The PDK used here is ASAP7 with modified .lib files: the timing, capacitance and power values were changed, while the .lef, .gds and wire RC files are unchanged. All results below are for the modified .lib, and differ from what the original PDK gives.

## config.mk

```make
export PLATFORM = asap7
export DESIGN_NAME = l1_l2_arbiter
export DESIGN_NICKNAME = d
export VERILOG_FILES = /design/src/rtl/cache_pkg.sv /design/src/rtl/l1_l2_arbiter.sv
export SDC_FILE = /design/constraint.sdc
export NUM_CORES = 1
export LEC_CHECK = 0
export BC_NLDM_LIB_FILES = /design/modified/asap7sc7p5t_AO_RVT_FF_nldm_211120.lib /design/modified/asap7sc7p5t_INVBUF_RVT_FF_nldm_220122.lib /design/modified/asap7sc7p5t_OA_RVT_FF_nldm_211120.lib /design/modified/asap7sc7p5t_SIMPLE_RVT_FF_nldm_211120.lib /design/modified/asap7sc7p5t_SEQ_RVT_FF_nldm_220123.lib
export BUFFER_PORTS_ARGS = -buffer_cell BUFx2_ASAP7_75t_R
export CORE_ASPECT_RATIO = 2
export CORE_MARGIN = 1
export CORE_UTILIZATION = 56
export CORNER = BC
export DETAILED_ROUTE_END_ITERATION = 10
export MAX_ROUTING_LAYER = M5
export PLACE_DENSITY = 0.91
export SYNTH_ARGS = -nofsm -noshare
export SYNTH_HDL_FRONTEND = slang
export SYNTH_SLANG_ARGS = --single-unit
```

## constraint.sdc

```tcl
# times in ps, capacitances in fF
create_clock -name clk -period 370 [get_ports clk]
set_input_delay 0 -clock clk [delete_from_list [all_inputs] [get_ports clk]]
set_output_delay 0 -clock clk [all_outputs]
set_load 5 [all_outputs]
```

## src/rtl/cache_pkg.sv

```systemverilog
// Shared definitions for the L1/L2 cache slice: arbiter FSM encodings,
// grant codes and requester identifiers used by the L1 controllers.
package cache_pkg;

    typedef enum logic [1:0] {
        S_IDLE    = 2'b00,
        S_GRANT_I = 2'b01,
        S_GRANT_D = 2'b10,
        S_RELEASE = 2'b11
    } arb_state_t;

    localparam logic [1:0] GRANT_NONE = 2'b00;
    localparam logic [1:0] GRANT_I    = 2'b01;
    localparam logic [1:0] GRANT_D    = 2'b10;

    localparam logic LAST_I = 1'b0;
    localparam logic LAST_D = 1'b1;

    localparam int WDOG_W = 8;

endpackage

```

## src/rtl/l1_l2_arbiter.sv

```systemverilog
// Two-way arbiter sharing one L2 port between the I-side and D-side L1s,
// with alternating tie-break, registered L2 request and a grant watchdog.
module l1_l2_arbiter
    import cache_pkg::*;
#(
    parameter int TNUM2  = 18,
    parameter int INUM2  = 8,
    parameter int TO_CYC = 255
) (
    input  logic             clk,
    input  logic             nrst,
    input  logic             read_I_L2,
    input  logic [TNUM2-1:0] tag_I_L2,
    input  logic [INUM2-1:0] index_I_L2,
    input  logic             read_D_L2,
    input  logic             write_D_L2,
    input  logic [TNUM2-1:0] tag_D_L2,
    input  logic [INUM2-1:0] index_D_L2,
    output logic             ready_L2_I,
    output logic             ready_L2_D,
    output logic             read_L1_L2,
    output logic             write_L1_L2,
    output logic [TNUM2-1:0] tag_L1_L2,
    output logic [INUM2-1:0] index_L1_L2,
    input  logic             ready_L2_L1,
    output logic [1:0]       grant_o,
    output logic             timeout_o
);

    localparam logic [WDOG_W-1:0] WDOG_LAST = WDOG_W'(TO_CYC - 1);

    arb_state_t        r_state;
    arb_state_t        w_nextState;
    logic              r_lastGrant;
    logic [TNUM2-1:0]  r_tag;
    logic [INUM2-1:0]  r_index;
    logic              r_write;
    logic [WDOG_W-1:0] r_wdog;
    logic              r_timeout;

    logic w_reqI;
    logic w_reqD;
    logic w_pickD;
    logic w_start;
    logic w_granted;
    logic w_wdogHit;

    assign w_reqI    = read_I_L2;
    assign w_reqD    = read_D_L2 | write_D_L2;
    // On a tie the side that did not win last time gets the port.
    assign w_pickD   = w_reqD & (~w_reqI | (r_lastGrant == LAST_I));
    assign w_start   = (r_state == S_IDLE) & (w_reqI | w_reqD);
    assign w_granted = (r_state == S_GRANT_I) | (r_state == S_GRANT_D);
    assign w_wdogHit = (r_wdog == WDOG_LAST);

    always_ff @(posedge clk or negedge nrst) begin
        if (!nrst) begin
            r_state <= S_IDLE;
        end else begin
            r_state <= w_nextState;
        end
    end

    always_comb begin
        w_nextState = r_state;
        unique case (r_state)
            S_IDLE: begin
                if (w_start) begin
                    w_nextState = w_pickD ? S_GRANT_D : S_GRANT_I;
                end
            end
            S_GRANT_I, S_GRANT_D: begin
                if (ready_L2_L1 || w_wdogHit) begin
                    w_nextState = S_RELEASE;
                end
            end
            S_RELEASE: begin
                w_nextState = S_IDLE;
            end
            default: begin
                w_nextState = S_IDLE;
            end
        endcase
    end

    // Winner's address/op are captured once so L2 never sees requester churn.
    always_ff @(posedge clk or negedge nrst) begin
        if (!nrst) begin
            r_lastGrant <= LAST_D;
            r_tag       <= '0;
            r_index     <= '0;
            r_write     <= 1'b0;
            r_wdog      <= '0;
            r_timeout   <= 1'b0;
        end else if (w_start) begin
            r_lastGrant <= w_pickD ? LAST_D : LAST_I;
            r_tag       <= w_pickD ? tag_D_L2 : tag_I_L2;
            r_index     <= w_pickD ? index_D_L2 : index_I_L2;
            r_write     <= w_pickD & write_D_L2;
            r_wdog      <= '0;
        end else if (w_granted) begin
            r_wdog <= r_wdog + 1'b1;
            if (!ready_L2_L1 && w_wdogHit) begin
                r_timeout <= 1'b1;
            end
        end
    end

    always_comb begin
        grant_o     = GRANT_NONE;
        read_L1_L2  = 1'b0;
        write_L1_L2 = 1'b0;
        ready_L2_I  = 1'b0;
        ready_L2_D  = 1'b0;
        tag_L1_L2   = r_tag;
        index_L1_L2 = r_index;
        timeout_o   = r_timeout;
        unique case (r_state)
            S_GRANT_I: begin
                grant_o    = GRANT_I;
                read_L1_L2 = 1'b1;
                ready_L2_I = ready_L2_L1;
            end
            S_GRANT_D: begin
                grant_o     = GRANT_D;
                read_L1_L2  = ~r_write;
                write_L1_L2 = r_write;
                ready_L2_D  = ready_L2_L1;
            end
            default: begin
                grant_o = GRANT_NONE;
            end
        endcase
    end

endmodule
```

## asap7_excerpts/config.mk

```make
# From asap7/config.mk (excerpt)
# The design's config.mk overrides what is set with ?=.
export DONT_USE_CELLS          = *x1p*_ASAP7* *xp*_ASAP7*
export DONT_USE_CELLS          += SDF* ICG*
export MIN_ROUTING_LAYER       ?= M2
export MIN_CLK_ROUTING_LAYER   ?= M4
export MAX_ROUTING_LAYER       ?= M7
```

## asap7_excerpts/tech.lef

```lef
# From asap7/lef/asap7_tech_1x_201209.lef (excerpt)
LAYER M1
  TYPE ROUTING ;
  DIRECTION VERTICAL ;
  PITCH 0.036 ;
  WIDTH 0.018 ;
END M1
LAYER M2
  TYPE ROUTING ;
  DIRECTION HORIZONTAL ;
  WIDTH 0.018 ;
  PITCH 0.045 0.036 ;
END M2
LAYER M3
  TYPE ROUTING ;
  DIRECTION VERTICAL ;
  PITCH 0.036 ;
  WIDTH 0.018 ;
END M3
LAYER M4
  TYPE ROUTING ;
  DIRECTION HORIZONTAL ;
  PITCH 0.048 ;
  WIDTH 0.024 ;
END M4
LAYER M5
  TYPE ROUTING ;
  DIRECTION VERTICAL ;
  PITCH 0.048 ;
  WIDTH 0.024 ;
END M5
LAYER M6
  TYPE ROUTING ;
  DIRECTION HORIZONTAL ;
  PITCH 0.064 ;
  WIDTH 0.032 ;
END M6
LAYER M7
  TYPE ROUTING ;
  DIRECTION VERTICAL ;
  PITCH 0.064 ;
  WIDTH 0.032 ;
  TYPE ROUTING ;
  DIRECTION VERTICAL ;
END M7
# From asap7/lef/asap7sc7p5t_28_R_1x_220121a.lef (excerpt)
SITE asap7sc7p5t
  CLASS CORE ;
  SIZE 0.054 BY 0.270 ;
END asap7sc7p5t
```

## asap7_excerpts/setRC.tcl

```tcl
# From asap7/setRC.tcl (excerpt)
# Resistance in kohm and capacitance in fF, per um of wire. Final timing uses extracted values instead.
set_layer_rc -layer M2 -resistance 4.62311E-02 -capacitance 1.84542E-01
set_layer_rc -layer M3 -resistance 3.63251E-02 -capacitance 1.53955E-01
set_layer_rc -layer M4 -resistance 2.03083E-02 -capacitance 1.89434E-01
set_layer_rc -layer M5 -resistance 1.93005E-02 -capacitance 1.71593E-01
set_layer_rc -layer M6 -resistance 1.18619E-02 -capacitance 1.76146E-01
set_layer_rc -layer M7 -resistance 1.25311E-02 -capacitance 1.47030E-01
set_wire_rc -signal -resistance 3.23151E-02 -capacitance 1.73323E-01
set_wire_rc -clock -resistance 5.13971E-02 -capacitance 1.44549E-01
```

## asap7_excerpts/modified/cells.lib

```liberty
/* modified .lib: these are not the original PDK's values */
/* Excerpt of the modified library that the flow read. It holds, for a selection of cell families,
   the type with the most total area after synthesis (run 1). Some cells of the worst setup path
   after synthesis (run 1) are included. Delay tables are given for some arcs of that path, cut to
   the rows and columns near its slews and loads. Of an arc's conditions, only those that set its
   delay on the path are kept. The other tables are samples, cut to their first index points. Units
   and nominal conditions, the same in each file, are given once. Everything else is left out. */
/* /design/modified/asap7sc7p5t_AO_RVT_FF_nldm_211120.lib (modified) */
library (asap7sc7p5t_AO_RVT_FF_nldm_211120) {
  delay_model : table_lookup;
  capacitive_load_unit (1,ff);
  leakage_power_unit : "1pW";
  time_unit : "1ps";
  voltage_unit : "1V";
  nom_voltage : 0.77;
  lu_table_template (delay_template_7x7_x1) {
    variable_1 : input_net_transition;
    variable_2 : total_output_net_capacitance;
  }
  power_lut_template (power_template_7x7_x1) {
    variable_1 : input_transition_time;
    variable_2 : total_output_net_capacitance;
  }
  cell (AO21x1_ASAP7_75t_R) {
    area : 0.08748;
    leakage_power () {
      value : 113.181;
    }
    pin (Y) {
      direction : output;
      function : "(A1 * A2) + (B)";
      max_capacitance : 46.08;
      timing () {
        related_pin : "A1";
        timing_sense : positive_unate;
        timing_type : combinational;
        cell_rise (delay_template_7x7_x1) {
          index_1 ("5, 10, 20");
          index_2 ("0.72, 1.44, 2.88");
          values ( \
            "10.4597, 12.3893, 15.8454", \
            "11.2044, 13.1372, 16.5888", \
            "12.4375, 14.4056, 17.8939" \
          );
        }
      }
      internal_power () {
        related_pin : "B";
        when : "(!A1 * !A2)";
        rise_power (power_template_7x7_x1) {
          index_1 ("5, 10");
          index_2 ("0.72, 1.44");
          values ( \
            "0.142002, 0.148682", \
            "0.135183, 0.140681" \
          );
        }
      }
    }
    pin (A1) {
      direction : input;
      capacitance : 0.657208;
    }
    pin (A2) {
      direction : input;
      capacitance : 0.672223;
    }
    pin (B) {
      direction : input;
      capacitance : 0.672531;
    }
  }
}
/* /design/modified/asap7sc7p5t_INVBUF_RVT_FF_nldm_220122.lib (modified) */
library (asap7sc7p5t_INVBUF_RVT_FF_nldm_211120) {
  lu_table_template (delay_template_7x7_x1) {
    variable_1 : input_net_transition;
    variable_2 : total_output_net_capacitance;
  }
  cell (BUFx2_ASAP7_75t_R) {
    area : 0.0729;
    leakage_power () {
      value : 63.4944;
    }
    pin (Y) {
      direction : output;
      function : "A";
      max_capacitance : 92.16;
    }
    pin (A) {
      direction : input;
      capacitance : 0.478945;
    }
  }
  cell (BUFx3_ASAP7_75t_R) {
    area : 0.08748;
    pin (Y) {
      direction : output;
      function : "A";
      max_capacitance : 92.16;
      timing () {
        related_pin : "A";
        timing_sense : positive_unate;
        timing_type : combinational;
        cell_fall (delay_template_7x7_x1) {
          index_1 ("10, 20, 40, 80");
          index_2 ("5.76, 11.52");
          values ( \
            "20.2836, 25.6592", \
            "23.7395, 29.1294", \
            "29.152, 34.648", \
            "36.7304, 42.3553" \
          );
        }
      }
    }
    pin (A) {
      direction : input;
      capacitance : 0.575616;
    }
  }
  cell (INVx1_ASAP7_75t_R) {
    area : 0.04374;
    leakage_power () {
      value : 44.358;
    }
    pin (Y) {
      direction : output;
      function : "!A";
      max_capacitance : 46.08;
      timing () {
        related_pin : "A";
        timing_sense : negative_unate;
        timing_type : combinational;
        cell_rise (delay_template_7x7_x1) {
          index_1 ("5, 10");
          index_2 ("0.72, 1.44, 2.88");
          values ( \
            "7.46469, 10.303, 15.861", \
            "9.58895, 12.72, 18.2529" \
          );
        }
      }
    }
    pin (A) {
      direction : input;
      capacitance : 0.546973;
    }
  }
}
/* /design/modified/asap7sc7p5t_OA_RVT_FF_nldm_211120.lib (modified) */
library (asap7sc7p5t_OA_RVT_FF_nldm_211120) {
  lu_table_template (delay_template_7x7_x1) {
    variable_1 : input_net_transition;
    variable_2 : total_output_net_capacitance;
  }
  power_lut_template (power_template_7x7_x1) {
    variable_1 : input_transition_time;
    variable_2 : total_output_net_capacitance;
  }
  cell (OA211x2_ASAP7_75t_R) {
    area : 0.11664;
    leakage_power () {
      value : 150.522;
    }
    pin (Y) {
      direction : output;
      function : "(A1 * B * C) + (A2 * B * C)";
      max_capacitance : 92.16;
      timing () {
        related_pin : "A1";
        timing_sense : positive_unate;
        timing_type : combinational;
        cell_rise (delay_template_7x7_x1) {
          index_1 ("5, 10, 20");
          index_2 ("1.44, 2.88, 5.76");
          values ( \
            "24.0052, 27.5819, 33.4894", \
            "25.7656, 29.2237, 35.1596", \
            "29.155, 32.6971, 38.6106" \
          );
        }
      }
      internal_power () {
        related_pin : "C";
        when : "(!A1 * A2 * B)";
        rise_power (power_template_7x7_x1) {
          index_1 ("5, 10, 20");
          index_2 ("1.44, 2.88, 5.76");
          values ( \
            "0.24429, 0.250676, 0.260505", \
            "0.242024, 0.248194, 0.258109", \
            "0.239212, 0.244425, 0.247465" \
          );
        }
      }
    }
    pin (A1) {
      direction : input;
      capacitance : 0.487049;
    }
    pin (A2) {
      direction : input;
      capacitance : 0.513377;
    }
    pin (B) {
      direction : input;
      capacitance : 0.393315;
    }
    pin (C) {
      direction : input;
      capacitance : 0.402535;
    }
  }
}
/* /design/modified/asap7sc7p5t_SIMPLE_RVT_FF_nldm_211120.lib (modified) */
library (asap7sc7p5t_SIMPLE_RVT_FF_nldm_250407) {
  lu_table_template (delay_template_7x7) {
    variable_1 : input_net_transition;
    variable_2 : total_output_net_capacitance;
  }
  cell (AND2x2_ASAP7_75t_R) {
    area : 0.08748;
    pin (Y) {
      direction : output;
      function : "(A * B)";
      max_capacitance : 92.16;
      timing () {
        related_pin : "B";
        timing_sense : positive_unate;
        timing_type : combinational;
        cell_rise (delay_template_7x7) {
          index_1 ("5, 10");
          index_2 ("1.44, 2.88");
          values ( \
            "17.8997, 20.9887", \
            "19.6891, 22.7647" \
          );
        }
      }
    }
    pin (A) {
      direction : input;
      capacitance : 0.424145;
    }
    pin (B) {
      direction : input;
      capacitance : 0.432758;
    }
  }
  cell (AND3x1_ASAP7_75t_R) {
    area : 0.08748;
    cell_leakage_power : 54.1651;
    leakage_power () {
      value : 54.1651;
    }
    pin (Y) {
      direction : output;
      function : "(A * B * C)";
      max_capacitance : 46.08;
    }
    pin (A) {
      direction : input;
      capacitance : 0.489991;
    }
    pin (B) {
      direction : input;
      capacitance : 0.459335;
    }
    pin (C) {
      direction : input;
      capacitance : 0.484063;
    }
  }
  cell (NAND2x1_ASAP7_75t_R) {
    area : 0.08748;
    cell_leakage_power : 99.311;
    leakage_power () {
      value : 99.311;
    }
    pin (Y) {
      direction : output;
      function : "(!A) + (!B)";
      max_capacitance : 46.08;
      timing () {
        related_pin : "A";
        timing_sense : negative_unate;
        timing_type : combinational;
        cell_rise (delay_template_7x7) {
          index_1 ("5, 10");
          index_2 ("0.72, 1.44, 2.88");
          values ( \
            "7.44474, 9.36691, 13.1033", \
            "9.01822, 10.9519, 14.7137" \
          );
        }
      }
    }
    pin (A) {
      direction : input;
      capacitance : 0.917133;
    }
    pin (B) {
      direction : input;
      capacitance : 0.918467;
    }
  }
  cell (NOR2x1_ASAP7_75t_R) {
    area : 0.08748;
    cell_leakage_power : 50.9189;
    leakage_power () {
      value : 50.9189;
    }
    pin (Y) {
      direction : output;
      function : "(!A * !B)";
      max_capacitance : 46.08;
      timing () {
        related_pin : "A";
        timing_sense : negative_unate;
        timing_type : combinational;
        cell_rise (delay_template_7x7) {
          index_1 ("5, 10");
          index_2 ("0.72, 1.44, 2.88");
          values ( \
            "8.10003, 10.3552, 14.766", \
            "9.55497, 11.8821, 16.315" \
          );
        }
      }
    }
    pin (A) {
      direction : input;
      capacitance : 1.04586;
    }
    pin (B) {
      direction : input;
      capacitance : 1.06002;
    }
  }
  cell (OR3x1_ASAP7_75t_R) {
    area : 0.08748;
    cell_leakage_power : 56.0612;
    leakage_power () {
      value : 56.0612;
    }
    pin (Y) {
      direction : output;
      function : "(A) + (B) + (C)";
      max_capacitance : 46.08;
      timing () {
        related_pin : "C";
        timing_sense : positive_unate;
        timing_type : combinational;
        cell_fall (delay_template_7x7) {
          index_1 ("20, 40, 80");
          index_2 ("0.72, 1.44");
          values ( \
            "29.0358, 32.3564", \
            "32.3522, 35.7824", \
            "37.5294, 41.0999" \
          );
        }
      }
    }
    pin (A) {
      direction : input;
      capacitance : 0.699454;
    }
    pin (B) {
      direction : input;
      capacitance : 0.65611;
    }
    pin (C) {
      direction : input;
      capacitance : 0.691507;
    }
  }
  cell (TIEHIx1_ASAP7_75t_R) {
    area : 0.04374;
    cell_leakage_power : 0.622689;
    leakage_power () {
      value : 0.622689;
    }
    pin (H) {
      direction : output;
      function : "1";
    }
  }
  cell (XNOR2x1_ASAP7_75t_R) {
    area : 0.17496;
    cell_leakage_power : 188.756;
    leakage_power () {
      value : 188.756;
    }
    pin (Y) {
      direction : output;
      function : "(A * B) + (!A * !B)";
      max_capacitance : 46.08;
      timing () {
        related_pin : "B";
        timing_sense : positive_unate;
        timing_type : combinational;
        when : "A";
        cell_fall (delay_template_7x7) {
          index_1 ("5, 10, 20, 40");
          index_2 ("2.88, 5.76");
          values ( \
            "17.3546, 23.1735", \
            "18.9865, 24.8172", \
            "21.8953, 27.7462", \
            "26.1506, 32.0348" \
          );
        }
      }
    }
    pin (A) {
      direction : input;
      capacitance : 1.42904;
    }
    pin (B) {
      direction : input;
      capacitance : 1.44435;
    }
  }
}
/* /design/modified/asap7sc7p5t_SEQ_RVT_FF_nldm_220123.lib (modified) */
library (asap7sc7p5t_SEQ_RVT_FF_nldm_220123) {
  lu_table_template (delay_template_7x7) {
    variable_1 : input_net_transition;
    variable_2 : total_output_net_capacitance;
  }
  power_lut_template (passive_power_template_7x1) {
    variable_1 : input_transition_time;
  }
  cell (DFFASRHQNx1_ASAP7_75t_R) {
    area : 0.37908;
    leakage_power () {
      value : 284.1;
    }
    pin (QN) {
      direction : output;
      function : "IQN";
      max_capacitance : 46.08;
      timing () {
        related_pin : "CLK";
        timing_sense : non_unate;
        timing_type : rising_edge;
        cell_fall (delay_template_7x7) {
          index_1 ("5, 10");
          index_2 ("0.72, 1.44, 2.88");
          values ( \
            "42.0008, 46.5068, 53.7701", \
            "43.7628, 48.2746, 55.5387" \
          );
        }
      }
    }
    pin (CLK) {
      direction : input;
      capacitance : 0.472963;
      internal_power () {
        when : "(!D * !RESETN * !SETN * !QN)";
        rise_power (passive_power_template_7x1) {
          index_1 ("5, 10");
          values ( \
            "0.444885, 0.438448" \
          );
        }
      }
    }
    pin (D) {
      direction : input;
      capacitance : 0.586023;
    }
    pin (RESETN) {
      direction : input;
      capacitance : 0.754734;
    }
    pin (SETN) {
      direction : input;
      capacitance : 1.09459;
    }
    ff (IQN,IQNN) {
      clear : "!SETN";
      clocked_on : "CLK";
      next_state : "!D";
      preset : "!RESETN";
    }
  }
}
```

# results with the modified .lib
### After elaboration in Yosys (flattened, before gate mapping)

Cells that the tools add are included.

* $add $sub $neg: 1
* eq/ne operators: 6
* mux-type cells: 14
* bitwise logic cells: 11
* reductions and logical operators: 8

Operators by type and width (count)
* 8-bit 2-to-1 mux: 3
* 18-bit 2-to-1 mux: 1
* 8-bit by 1-bit adder with 8-bit output, second input constant: 1
* 8-bit == test, second input constant: 1
* 2-bit 2-to-1 mux: 3
* 2-bit one-hot mux with 3 select lines: 1
* 2-bit == test, second input constant: 2
* 1-bit 2-to-1 mux: 4
* 2-bit != test, second input constant: 2
* 1-bit inverter: 4
* 1-bit bitwise OR: 4
* 2-bit one-hot mux with 2 select lines: 1
* 1-bit bitwise AND: 3
* 3-bit AND reduction: 1
* 2-bit by 1-bit == test with 1-bit output, second input constant: 1
* 2-bit logical NOT: 1
* 1-bit one-hot mux with 2 select lines: 1
* 2-bit AND reduction: 1
* 2-bit nonzero test: 1
* 2-bit OR reduction: 1
* 1-bit logical AND: 1
* 1-bit logical NOT: 1
* 1-bit logical OR: 1

* bits in registers: 39
* output and inout port bits: 33
* word-level logic and storage cells: 47

### Depth between registers and ports, before layout

Gate-level depths: netlist (run 1).

* word-level depth: 6
* gate-level depth with buffers: 6

### Least setup slack after synthesis (run 1)

OpenSTA, ideal clock, no wires.

* kind: reg-to-reg
* start point: reg r_state[1]
* end point: reg r_wdog[2]
* arrival time: 170.2 ps
* required time: 353.0 ps
* slack: 182.8 ps
* cell stages (with the launch flop): 6
* path buffers: 1
* cell sequence: DFFASRHQNx1 > BUFx3 > XNOR2x1 > OR3x1 > XOR2x2 > AND2x2

* longest elaborated chain between the ends: 3
* elaborated cells between the ends (all ways): 7
* classes of those cells: eq/ne: 2; mux: 1; bitwise: 2; reduce/logical: 2

RTL lines
* start, declared: RTL line l1_l2_arbiter.sv:32 `arb_state_t r_state;`
* start signal, assigned: RTL line l1_l2_arbiter.sv:60 `r_state <= w_nextState;`
* 2-bit by 1-bit == test with 1-bit output, or another cell as far along: RTL line l1_l2_arbiter.sv:53 `assign w_granted = (r_state == S_GRANT_I) | (r_state == S_GRANT_D);`
* 1-bit bitwise OR / 1-bit bitwise AND (equally long branches): RTL line l1_l2_arbiter.sv:53, l1_l2_arbiter.sv:52
* 2-bit nonzero test (no source line) / 8-bit 2-to-1 mux (equally long branches)
* end signal, assigned: RTL line l1_l2_arbiter.sv:102 `r_wdog <= r_wdog + 1'b1;`
* end, declared: RTL line l1_l2_arbiter.sv:38 `logic [WDOG_W-1:0] r_wdog;`

Parallel ways exist; a longest one is shown, timed or not.
A chain may end at the register's enable or synchronous reset.

### Final worst setup path (run 1)

* start point: reg r_state[1]
* end point: reg r_tag[0], in the netlist tag_L1_L2[0]

* longest elaborated chain between the ends: 2

RTL lines
* 2-bit logical NOT: RTL line l1_l2_arbiter.sv:52 `assign w_start = (r_state == S_IDLE) & (w_reqI | w_reqD);`
* 1-bit bitwise AND: RTL line l1_l2_arbiter.sv:52
* end signal, assigned: RTL line l1_l2_arbiter.sv:97 `r_tag <= w_pickD ? tag_D_L2 : tag_I_L2;`
* end, declared: RTL line l1_l2_arbiter.sv:35 `logic [TNUM2-1:0] r_tag;`

No other way between the ends.

### Cells and area after synthesis (run 1), for the excerpt's cell types

Instances and area
* DFFASRHQNx1: count 39, total area 14.784 um^2
* AO21x1: count 60, total area 5.249 um^2
* OA211x2: count 29, total area 3.383 um^2
* INVx1: count 37, total area 1.618 um^2
* BUFx2: count 10, total area 0.729 um^2
* AND3x1: count 7, total area 0.612 um^2
* OR3x1: count 6, total area 0.525 um^2
* AND2x2: count 5, total area 0.437 um^2
* BUFx3: count 5, total area 0.437 um^2
* NOR2x1: count 4, total area 0.350 um^2
* NAND2x1: count 3, total area 0.262 um^2
* XNOR2x1: count 1, total area 0.175 um^2
* TIEHIx1: count 1, total area 0.044 um^2
* types not in the excerpt (17): count 52, total area 6.240 um^2
* all cells: count 259, total area 34.846 um^2

### Cell delays on the worst setup path before layout (run 1)

OpenSTA, ideal clock, no wires.

* kind: reg-to-reg
* launch clock arrival: 0.0 ps

Arcs
* DFFASRHQNx1: arc CLK to QN, transitions rise to fall, input slew 0.0 ps, load capacitance 1.39 fF, cell delay 44.4 ps
* BUFx3: arc A to Y, transitions fall to fall, input slew 21.5 ps, load capacitance 6.92 fF, cell delay 25.2 ps
* XNOR2x1: arc B to Y, transitions fall to fall, input slew 16.7 ps, load capacitance 5.26 fF, cell delay 25.8 ps
* OR3x1: arc C to Y, transitions fall to fall, input slew 28.4 ps, load capacitance 1.36 fF, cell delay 33.4 ps
* XOR2x2: arc B to Y, transitions fall to rise, input slew 16.0 ps, load capacitance 0.43 fF, cell delay 24.8 ps
* AND2x2: arc B to Y, transitions rise to rise, input slew 6.2 ps, load capacitance 0.59 fF, cell delay 16.5 ps

* arrival time: 170.2 ps
* required time: 353.0 ps
* slack: 182.8 ps

# results with the modified .lib
==> results of run 1 <==
-- cells by family (layout without fill, tap and decap cells) --
group	after synthesis	count (layout)	share of synthesized area [%]
AO/OA/AOI/OAI	124	124	36.03
buffers and inverters	60	200	10.84
flip-flops	39	39	42.43
AND/OR/NAND/NOR	32	32	9.163
XOR/XNOR	3	3	1.423
other	1	39	0.1255
-- layout make-up --
class | count | area share (%)
timing repair buffer | 155 | 23.20
sequential | 39 | 30.28
clock buffer | 6 | 1.284
inverter | 38 | 3.434
tap | 82 | 4.897
tie | 39 | 3.494
clock inverter | 1 | 0.1493
multi-input combinational | 159 | 33.26
-- synth_stat cells --
cell type	number	share of area [%]
AO21x1	60	15
BUFx6f	4	1.7
AND2x2	5	1.3
AO211x2	1	0.67
BUFx4f	3	1.0
BUFx3	5	1.3
INVx1	37	4.6
NAND2x2	1	0.42
INVx2	1	0.17
BUFx2	10	2.1
XNOR2x1	1	0.50
OR4x1	1	0.29
DFFASRHQNx1	39	42
NOR2x1	4	1.0
OR3x1	6	1.5
AND5x1	1	0.33
OAI21x1	3	1.0
NOR3x1	2	0.92
XNOR2x2	1	0.46
OA21x2	27	7.9
TIEHIx1	1	0.13
OA211x2	29	9.7
NAND2x1	3	0.75
AOI211x1	2	1.0
OR2x6	1	0.50
AO32x1	1	0.33
XOR2x2	1	0.46
AND2x4	1	0.42
AOI21x1	1	0.33
AND3x1	7	1.8
-- worst max-delay path: stages (launching register included) --
cell and delay, ps:
DFFASRHQNx1 79, AND2x4 51, NAND2x2 50, OA21x2 36
-- layer usage --
layer / track usage, % / part of all wire, %
M7: - / 0
M6: - / 0
M5: 4.018 / 4.1
M4: 3.714 / 13
M3: 23.19 / 52
M2: 23.77 / 31
-- sequential cells by signal (all words and copies together), names as in the netlist --
name and cells:
r_wdog 8, tag_L1_L2 18, timeout_o 1, r_write 1, r_state 2, r_lastGrant 1
index_L1_L2 8
-- stage by stage --
step	area (µm²)	std cells	power (mW)	utilization [%]
6_report	48.83	519	1.098	80.08
5_1_grt	48.83	519	1.130	80.08
4_1_cts	48.83	519	1.094	80.08
3_5_place_dp	43.54	449	1.005	71.40
3_3_place_gp	43.54	449	0.9948	71.40
2_1_floorplan	36.51	297	0.9195	-
-- power by group --
part | switching (mW) | internal (mW)
logic | 0.330 | 0.304
registers | 0.0390 | 0.344
clock network | 0.0485 | 0.0312
-- repair_timing --
| item | CTS | global route |
|---|---|---|
| hold buffers | 63 | 0 |
| gates resized for setup | 0 | 0 |
| setup endpoints to repair | 0 | 0 |
| endpoints found under the hold margin | 69 | 0 |
-- worst min-delay path by stage --
| stage | to | slack, ps |
|---|---|---|
| 2_1_floorplan | r_lastGrant | -30 |
| 3_3_place_gp | index_L1_L2[2] | 26 |
| 3_5_place_dp | index_L1_L2[7] | 26 |
| 4_1_cts | r_wdog[4] | 2 |
| 5_1_grt | r_state[1] | 4 |
| 6_report | r_wdog[4] | 3 |
==> run_results.csv, run 1 <==
group,metric,value,unit
power,max-vdd-ir-drop,12.58,mV
synthesis,synth.yosys.seq_area_share,42.43,%
flow_run,max-cap-violations,0,
drt,routed-via-count,3169,
synthesis,syn-mean-instance-area,0.1345,µm²
placed_design,buffers_on_ports,90,
final_layout,multiInputGateArea,16.24,µm²
floorplan,die_w,7.577,µm
power,cellPowerDensity,22480,nW/µm²
final_layout,flow.area_growth_from_synthesis,40.13,%
synthesis,synth.cell_area,34.85,µm²
floorplan,design.portCount,91,
timing,skew,2.558,ps
drt,detailedRoute.firstIterationViolations,109,
timing,tns,0,ps
drt,viasPerCell,6.106,
cts,buffer_depth_of_the_longest_clock_path,2,
timing,timing.slew.headroom,42.69,%
drt,drt-total-wl,884,µm
placed_design,detailed_placer_s_ending_hpwl,565.8,µm
grt,overflow,0,
drt,detail-route-antenna-nets,0,
cts,cts_buffers,5,
setup_path,cp.arrival,273,ps
worst_hold_path,hold-path-cell-count,4,
setup_path,r2r.worst_path.cells,3,
setup_path,worst_setup_path_type,"reg -> reg",
timing,maxSlewViolCount,0,
timing,max_freq,4144,MHz
placed_design,place_congestion,0.5781,
synthesis,ys_seq_elements,39,
final_layout,layout_common_cells,"BUFx2 (153), AO21x1 (60), DFFASRHQNx1 (39), TIEHIx1 (39), INVx1 (37)",
timing,setup_viol_count_final,0,
setup_path,critical_path.max_fanout,34,
timing,report.final.hold_viol_count,0,
cts,worst_skew_pair.late_latency,47,ps
placed_design,detailedPlace.worstSlack,138.3,ps
grt,grt_max_degree,39,
timing,grt_setup_unrepaired,"false",
synthesis,synth.lib_cells_used.distinct,30,
grt,number_of_global_route_vias_before_repair,3113,
drt,average_wire_length_per_cell_after_detail_routing,1.703,µm
timing,final.min_clock_period,241.3,ps
floorplan,placeableCoreArea,60.97,µm²
setup_path,crit_required,402,ps
cts,path_clk_slew,18,ps
cts,postCtsSetupBuffers,0,
final_layout,drive_above_1_share,52.63,%
final_layout,fillers,267,
synthesis,yosys_warnings,1,
cts,tritoncts,"built",
final_layout,final_common_cell,"BUFx2",
power,leakage,25.82,nW
setup_path,r2r_setup_slack,129,ps
final_layout,insertedDiodeCount,0,
floorplan,fp.dieArea,99.67,µm²
cts,h-tree-depth,2,
setup_path,r2r_end,"tag_L1_L2[0]",
setup_path,cp-end-kind,"flip-flop",
drt,m3RoutedLength,456,µm
timing,worst_margin_slew,183.4,ps
drt,pre_repair_dr_iteration_count,4,
final_layout,num-nets-final,495,
worst_hold_path,hp-class,"in -> reg",
floorplan,floorplan.die.height,13.15,µm
grt,globalRouteTotalUtil,14.58,%
timing,holdWs,3.136,ps
cts,clkSinkCount,39,
setup_path,worst_setup_path_startpoint,"r_state[1]",
setup_path,r2r_start,"r_state[1]",
cts,cts_root_buffer,"BUFx4",
final_layout,layout.area.seq,14.78,µm²
drt,wire_length_on_m4,118,µm
timing,post-route-period-util,65.23,%
timing,worst_setup_margin,128.7,ps
worst_hold_path,min-delay-start,"read_I_L2",
drt,drc_errors,0,
outcome,outcome,"finished clean",
drt,detail_route.wirelength.m2,272,µm
synthesis,syn_inst,259,
floorplan,count_of_standard_cell_rows,41,
grt,grt_pass1_wl,1463,µm
floorplan,initial_core_util,57.15,%
setup_path,cp-start-kind,"flip-flop",
setup_path,endpoint,"tag_L1_L2[0]",
(Power assumes the default switching activity.)
==> run 2, diff against run 1 <==
Settings changed: ABC_AREA from default to 1, CORE_UTILIZATION 56 to 47, PLACE_DENSITY 0.91 to 0.82.
Clock period 370 ps to 190 ps, I/O delays scaled along.
# results with the modified .lib
==> run_results.csv, run 2 <==
group,metric,value,unit
outcome,outcome,"finished, violations left",
outcome,failing_checks,"setup timing",
synthesis,synth-compound-area-share,26.73,%
setup_path,crit_required,221,ps
floorplan,initial_core_util,48.26,%
synthesis,synth.yosys.seq_area_share,43.02,%
drt,detail_route.wirelength.m2,296,µm
power,power_switching,1.011,mW
placed_design,place_congestion,0.5439,
cts,tritoncts,"built",
power,netSwitchingFraction,44.37,%
timing,grt_setup_unrepaired,"true",
timing,report.final.hold_viol_count,0,
drt,average_wire_length_per_cell_after_detail_routing,1.743,µm
grt,overflow,0,
timing,timing.slew.headroom,68.45,%
setup_path,cp-end-kind,"flip-flop",
placed_design,detailed_placer_s_ending_hpwl,614.2,µm
drt,drt-total-wl,1110,µm
final_layout,layout.area.seq,14.78,µm²
timing,setup_viol_count_final,1,
synthesis,syn_inst,242,
timing,max_freq,5260,MHz
synthesis,fraction_of_synthesized_cell_area_taken_by_the_top_area_cell_type,43.02,%
synthesis,synth_adder_area_share,0,%
power,cellPowerDensity,39020,nW/µm²
grt,globalRouteTotalUtil,13.17,%
timing,tns,-0.09844,ps
final_layout,drive_above_1_share,53.37,%
synthesis,synthTopCellsByCount,"INVx1 (45), NAND2x1 (45), DFFASRHQNx1 (39)",
drt,viasPerCell,5.606,
timing,final.min_clock_period,190.1,ps
floorplan,design.portCount,91,
synthesis,fraction_of_the_mapped_netlist_area_in_simple_logic_gates,18.07,%
synthesis,yosys.area_share.xor_xnor,0.9334,%
timing,post-route-period-util,100.1,%
floorplan,count_of_standard_cell_rows,44,
floorplan,placeableCoreArea,71.21,µm²
power,max-vdd-ir-drop,8.955,mV
final_layout,insertedDiodeCount,0,
final_layout,final_common_cell,"BUFx2",
drt,detailedRoute.firstIterationViolations,83,
drt,pre_repair_dr_iteration_count,2,
drt,wire_length_on_m4,102,µm
cts,cts_root_buffer,"BUFx4",
final_layout,fin_util,82.00,%
cts,buffer_depth_of_the_longest_clock_path,2,
timing,holdWs,1.204,ps
timing,skew,3.633,ps
synthesis,ys_seq_elements,39,
synthesis,synth.lib_cells_used.distinct,25,
cts,cts_buffers,5,
cts,path_clk_slew,20,ps
flow_run,max-cap-violations,0,
final_layout,flow.area_growth_from_synthesis,69.92,%
power,clock_power_share,6.9,%
power,cellInternalPower,1.268,mW
power,comb_power_share,58.0,%
synthesis,syn-mean-instance-area,0.1420,µm²
setup_path,cp.arrival,221,ps
synthesis,async_flop_share,100.0,%
floorplan,floorplan.die.height,14.09,µm
final_layout,multiInputGateArea,15.72,µm²
floorplan,fp.dieArea,113.4,µm²
floorplan,die_w,8.046,µm
final_layout,layout_common_cells,"BUFx2 (259), NAND2x1 (45), INVx1 (43)",
setup_path,worst_setup_path_type,"reg -> reg",
synthesis,synthTopCellsByArea,"DFFASRHQNx1 (43%), AOI21x1 (12%), NAND2x1 (11%)",
final_layout,num-nets-final,606,
drt,drc_errors,0,
grt,grt_pass1_wl,1443,µm
grt,number_of_global_route_vias_before_repair,3148,
power,power.sequential.fraction,35.1,%
cts,h-tree-depth,2,
synthesis,synth_area_leader,"DFFASRHQNx1",
placed_design,buffers_on_ports,90,
drt,detail-route-antenna-nets,0,
setup_path,critical_path.max_fanout,13,
cts,worst_skew_pair.late_latency,47,ps
synthesis,leading_register_cell_type_out_of_synthesis,"DFFASRHQNx1",
timing,worst_margin_slew,101.0,ps
worst_hold_path,hp-class,"in -> async",
cts,clkSinkCount,39,
timing,maxSlewViolCount,0,
final_layout,max_reg_flops,18,
synthesis,yosys_warnings,1,
synthesis,synth.cell_area,34.37,µm²
drt,m3RoutedLength,639,µm
timing,worst_setup_margin,-0.09844,ps
synthesis,combinational_family_with_the_most_area_after_synthesis,"compound AO/OA/AOI/OAI gates",
final_layout,fillers,264,
grt,grt_max_degree,28,
setup_path,cp-start-kind,"flip-flop",
drt,routed-via-count,3571,
power,leakage,30.60,nW
-- run 2: cell count changes in the layout (fill, tap and decap cells not counted), moves of 26 or more --
cell     delta
BUFx2     +106
AOI22x1    +26
AOI21x1    +33
OA211x2    -29
NAND2x1    +42
AO21x1     -55
OA21x2     -27
-- run 2: cell families after synthesis --
group,Yosys count
flip-flops,39
other,1
buffers and inverters,60
XOR/XNOR,2
AO/OA/AOI/OAI,72
AND/OR/NAND/NOR,68
-- run 2: per-stage QoR --
stage | cell area [µm²] | cells | worst slack [ps] | power (mW)
2_1_floorplan | 36.03 | 280 | 9.156 | 1.787
3_3_place_gp | 45.17 | 460 | 9.451 | 1.987
3_5_place_dp | 45.17 | 460 | 8.135 | 1.999
4_1_cts | 53.46 | 571 | 2.602 | 2.210
5_1_grt | 58.39 | 637 | -3.733 | 2.338
6_report | 58.39 | 637 | -0.09844 | 2.279
-- run 2: power by group through the flow --
stage | sequential [mW] | combinational (mW) | clock (mW)
after detailed placement | 0.810 | 1.19 | 0
after CTS | 0.791 | 1.26 | 0.159
final | 0.799 | 1.32 | 0.158
after global placement | 0.808 | 1.18 | 0
after floorplan | 0.787 | 1.00 | 0
after global routing | 0.803 | 1.37 | 0.166
-- run 2: worst max-delay path, cell delays in order (launching register included) --
cell         delay (ps)
DFFASRHQNx1          54
BUFx3                21
NAND2x2              12
AOI21x1              11
INVx4                22
BUFx6f               28
AOI21x1              10
AOI22x1              11
-- run 2: repair_timing --
item                                    4_1_cts  5_1_grt
resized for setup                             2        1
gates cloned                                  0        0
endpoints found under the setup margin        6        8
setup buffers                                 2        0
hold buffers                                101       66
pin swaps                                     0        0
endpoints found under the hold margin        58       25
-- run 2: layer usage --
layer / vias to the layer above / GRT usage [%] / part of all wire (%)
M2: 1851 / 18.01 / 27
M5: 0 / 4.851 / 6.4
M6: 0 / - / 0
M1: 1344 / - / -
M7: - / - / 0
M3: 298 / 23.83 / 58
M4: 78 / 1.980 / 9.2
-- run 2: layout make-up --
type                       instances  area share, %
clock inverter                     1         0.1248
multi-input combinational        142          26.92
inverter                          48          3.820
timing repair buffer             273          35.38
tap                               88          4.395
clock buffer                       7          1.124
tie                               39          2.921
sequential                        39          25.32
-- run 2: final timing paths --
path | endpoint | slack, ps | depth (start not counted) | startpoint
worst max register to register | tag_L1_L2[9] | -0.1 | 7 | r_state[0]
min in group clk | tag_L1_L2[7] | 3 | 6 | tag_I_L2[7]
max in group asynchronous | r_lastGrant | 116 | 5 | nrst
worst min register to register | r_wdog[5] | 43 | 1 | r_wdog[5]
worst min-delay path | r_wdog[3] | 1 | 5 | nrst
worst max-delay path | tag_L1_L2[9] | -0.1 | 7 | r_state[0]
==> run 3, diff against run 2 <==
Settings changed: CORE_UTILIZATION 47 to 52, PLACE_DENSITY 0.82 to 0.86.
Clock period 190 ps to 210 ps, I/O delays scaled along.
# results with the modified .lib
==> run_results.csv, run 3 (synthesized netlist as in run 2, its figures left out) <==
group,metric,value,unit
outcome,outcome,"finished, violations left",
outcome,failing_checks,"setup timing",
cts,cts_buffers,5,
floorplan,placeableCoreArea,64.30,µm²
timing,worst_setup_margin,-0.03947,ps
power,clock_power_share,7.2,%
drt,routed-via-count,3702,
setup_path,worst_setup_path_type,"reg -> reg",
final_layout,final_area,57.87,µm²
final_layout,multiInputGateArea,15.72,µm²
power,power.sequential.fraction,34.0,%
timing,max_freq,4761,MHz
final_layout,max_reg_flops,18,
power,cellPowerDensity,37140,nW/µm²
floorplan,fp.dieArea,104.6,µm²
timing,skew,2.305,ps
power,cellInternalPower,1.180,mW
cts,clkSinkCount,39,
timing,post-route-period-util,100.0,%
final_layout,flow.area_growth_from_synthesis,68.39,%
setup_path,cp-start-kind,"flip-flop",
power,max-vdd-ir-drop,26.75,mV
final_layout,layout.area.seq,14.78,µm²
placed_design,buffers_on_ports,90,
grt,grt_max_degree,28,
placed_design,detailed_place.area,44.79,µm²
floorplan,die_w,7.748,µm
drt,detailedRoute.firstIterationViolations,81,
floorplan,design.portCount,91,
floorplan,count_of_standard_cell_rows,42,
grt,globalRouteTotalUtil,13.30,%
drt,viasPerCell,5.867,
power,netSwitchingFraction,45.07,%
cts,path_clk_slew,20,ps
final_layout,insertedDiodeCount,0,
placed_design,place_congestion,0.5956,
floorplan,initial_core_util,53.45,%
timing,final.min_clock_period,210.0,ps
cts,buffer_depth_of_the_longest_clock_path,2,
final_layout,num-nets-final,604,
grt,grt_pass1_wl,1399,µm
timing,setup_viol_count_final,1,
setup_path,cp-end-kind,"flip-flop",
power,leakage,30.54,nW
cts,h-tree-depth,2,
drt,detail-route-antenna-nets,0,
timing,report.final.hold_viol_count,0,
placed_design,detailed_placer_s_ending_hpwl,570.3,µm
placed_design,number_of_cells_in_the_design_after_placement,455,
power,power_switching,0.9688,mW
final_layout,drive_above_1_share,53.02,%
cts,cts_root_buffer,"BUFx4",
power,comb_power_share,58.9,%
final_layout,final-instance-count-excl-fill,631,
final_layout,fillers,185,
setup_path,cp.arrival,242,ps
setup_path,critical_path.max_fanout,15,
cts,tritoncts,"built",
timing,holdWs,2.534,ps
grt,number_of_global_route_vias_before_repair,3119,
setup_path,crit_required,242,ps
floorplan,floorplan.die.height,13.50,µm
drt,drc_errors,0,
timing,timing.slew.headroom,70.99,%
worst_hold_path,hp-class,"in -> reg",
drt,pre_repair_dr_iteration_count,3,
drt,average_wire_length_per_cell_after_detail_routing,1.941,µm
flow_run,max-cap-violations,0,
grt,overflow,0,
drt,drt-total-wl,1225,µm
final_layout,final_common_cell,"BUFx2",
cts,worst_skew_pair.late_latency,47,ps
timing,maxSlewViolCount,0,
timing,worst_margin_slew,92.82,ps
final_layout,layout_common_cells,"BUFx2 (257), NAND2x1 (45), INVx1 (44)",
## run 3: cell count changes in the layout (fill, tap and decap cells not counted)
cell     previous run  this run
INVx1              43        44
BUFx2             259       257
INVx2               3         2
BUFx4f              0         1
BUFx6f              6         4
BUFx12f             1         0
INVx5               0         1
BUFx3               9        10
## run 3: final timing paths
kind / start / to / cells past startpoint / slack (ps)
worst min register to register: r_wdog[5] / r_wdog[5] / 1 / 43
max in group asynchronous: nrst / r_lastGrant / 5 / 142
worst max register to register: r_state[0] / index_L1_L2[2] / 8 / -0.04
worst min-delay path: tag_I_L2[2] / tag_L1_L2[2] / 6 / 3
worst max-delay path: r_state[0] / index_L1_L2[2] / 8 / -0.04
min in group asynchronous: nrst / tag_L1_L2[12] / 5 / 4
## run 3: layout make-up
| class | count | area share, % |
|---|---|---|
| repair buffers | 271 | 34.90 |
| multi-input cells | 142 | 27.16 |
| flip-flops and latches | 39 | 25.55 |
| well taps | 84 | 4.233 |
| inverters | 48 | 3.855 |
| tie cells | 39 | 2.948 |
| clock buffers | 6 | 1.083 |
| clock inverters | 2 | 0.2771 |
## run 3: critical path: stages, from the launching register on
cell	delay, ps
DFFASRHQNx1	51
BUFx3	22
NAND2x2	14
AOI21x1	13
INVx5	25
BUFx6f	26
AOI21x1	7
BUFx2	19
AOI22x1	11
## run 3: power groups by stage
stage,Combinational [mW],Sequential (mW),Clock (mW)
after global placement,1.06,0.728,0
after detailed placement,1.07,0.730,0
after global routing,1.30,0.734,0.161
final,1.27,0.730,0.154
after CTS,1.17,0.716,0.151
after floorplan,0.905,0.712,0
## run 3: timing repair
action                                  4_1_cts  5_1_grt
resized for setup                             1        1
hold endpoints to repair                     57       22
hold buffers                                102       65
endpoints found under the setup margin        2        5
setup buffers                                 1        0
## run 3: per-layer routing
layer	GRT usage (%)	part of all wire, %	routed length, µm	vias up
M2	21.84	29	354	1953
M6	-	0	0	0
M5	3.402	2.7	33	0
M7	-	0	0	-
M1	-	-	-	1340
M4	3.647	10	123	51
M3	21.04	58	713	358
## run 3: stage by stage
step	setup TNS, ps	setup WS [ps]	total power, mW	utilization [%]
after detailed placement	0	25.30	1.802	69.66
final	-0.03947	-0.03947	2.149	90.00
after global placement	0	27.75	1.784	69.66
after global routing	-24.80	-3.862	2.197	90.00
after floorplan	0	29.16	1.617	-
after CTS	0	9.008	2.039	82.61
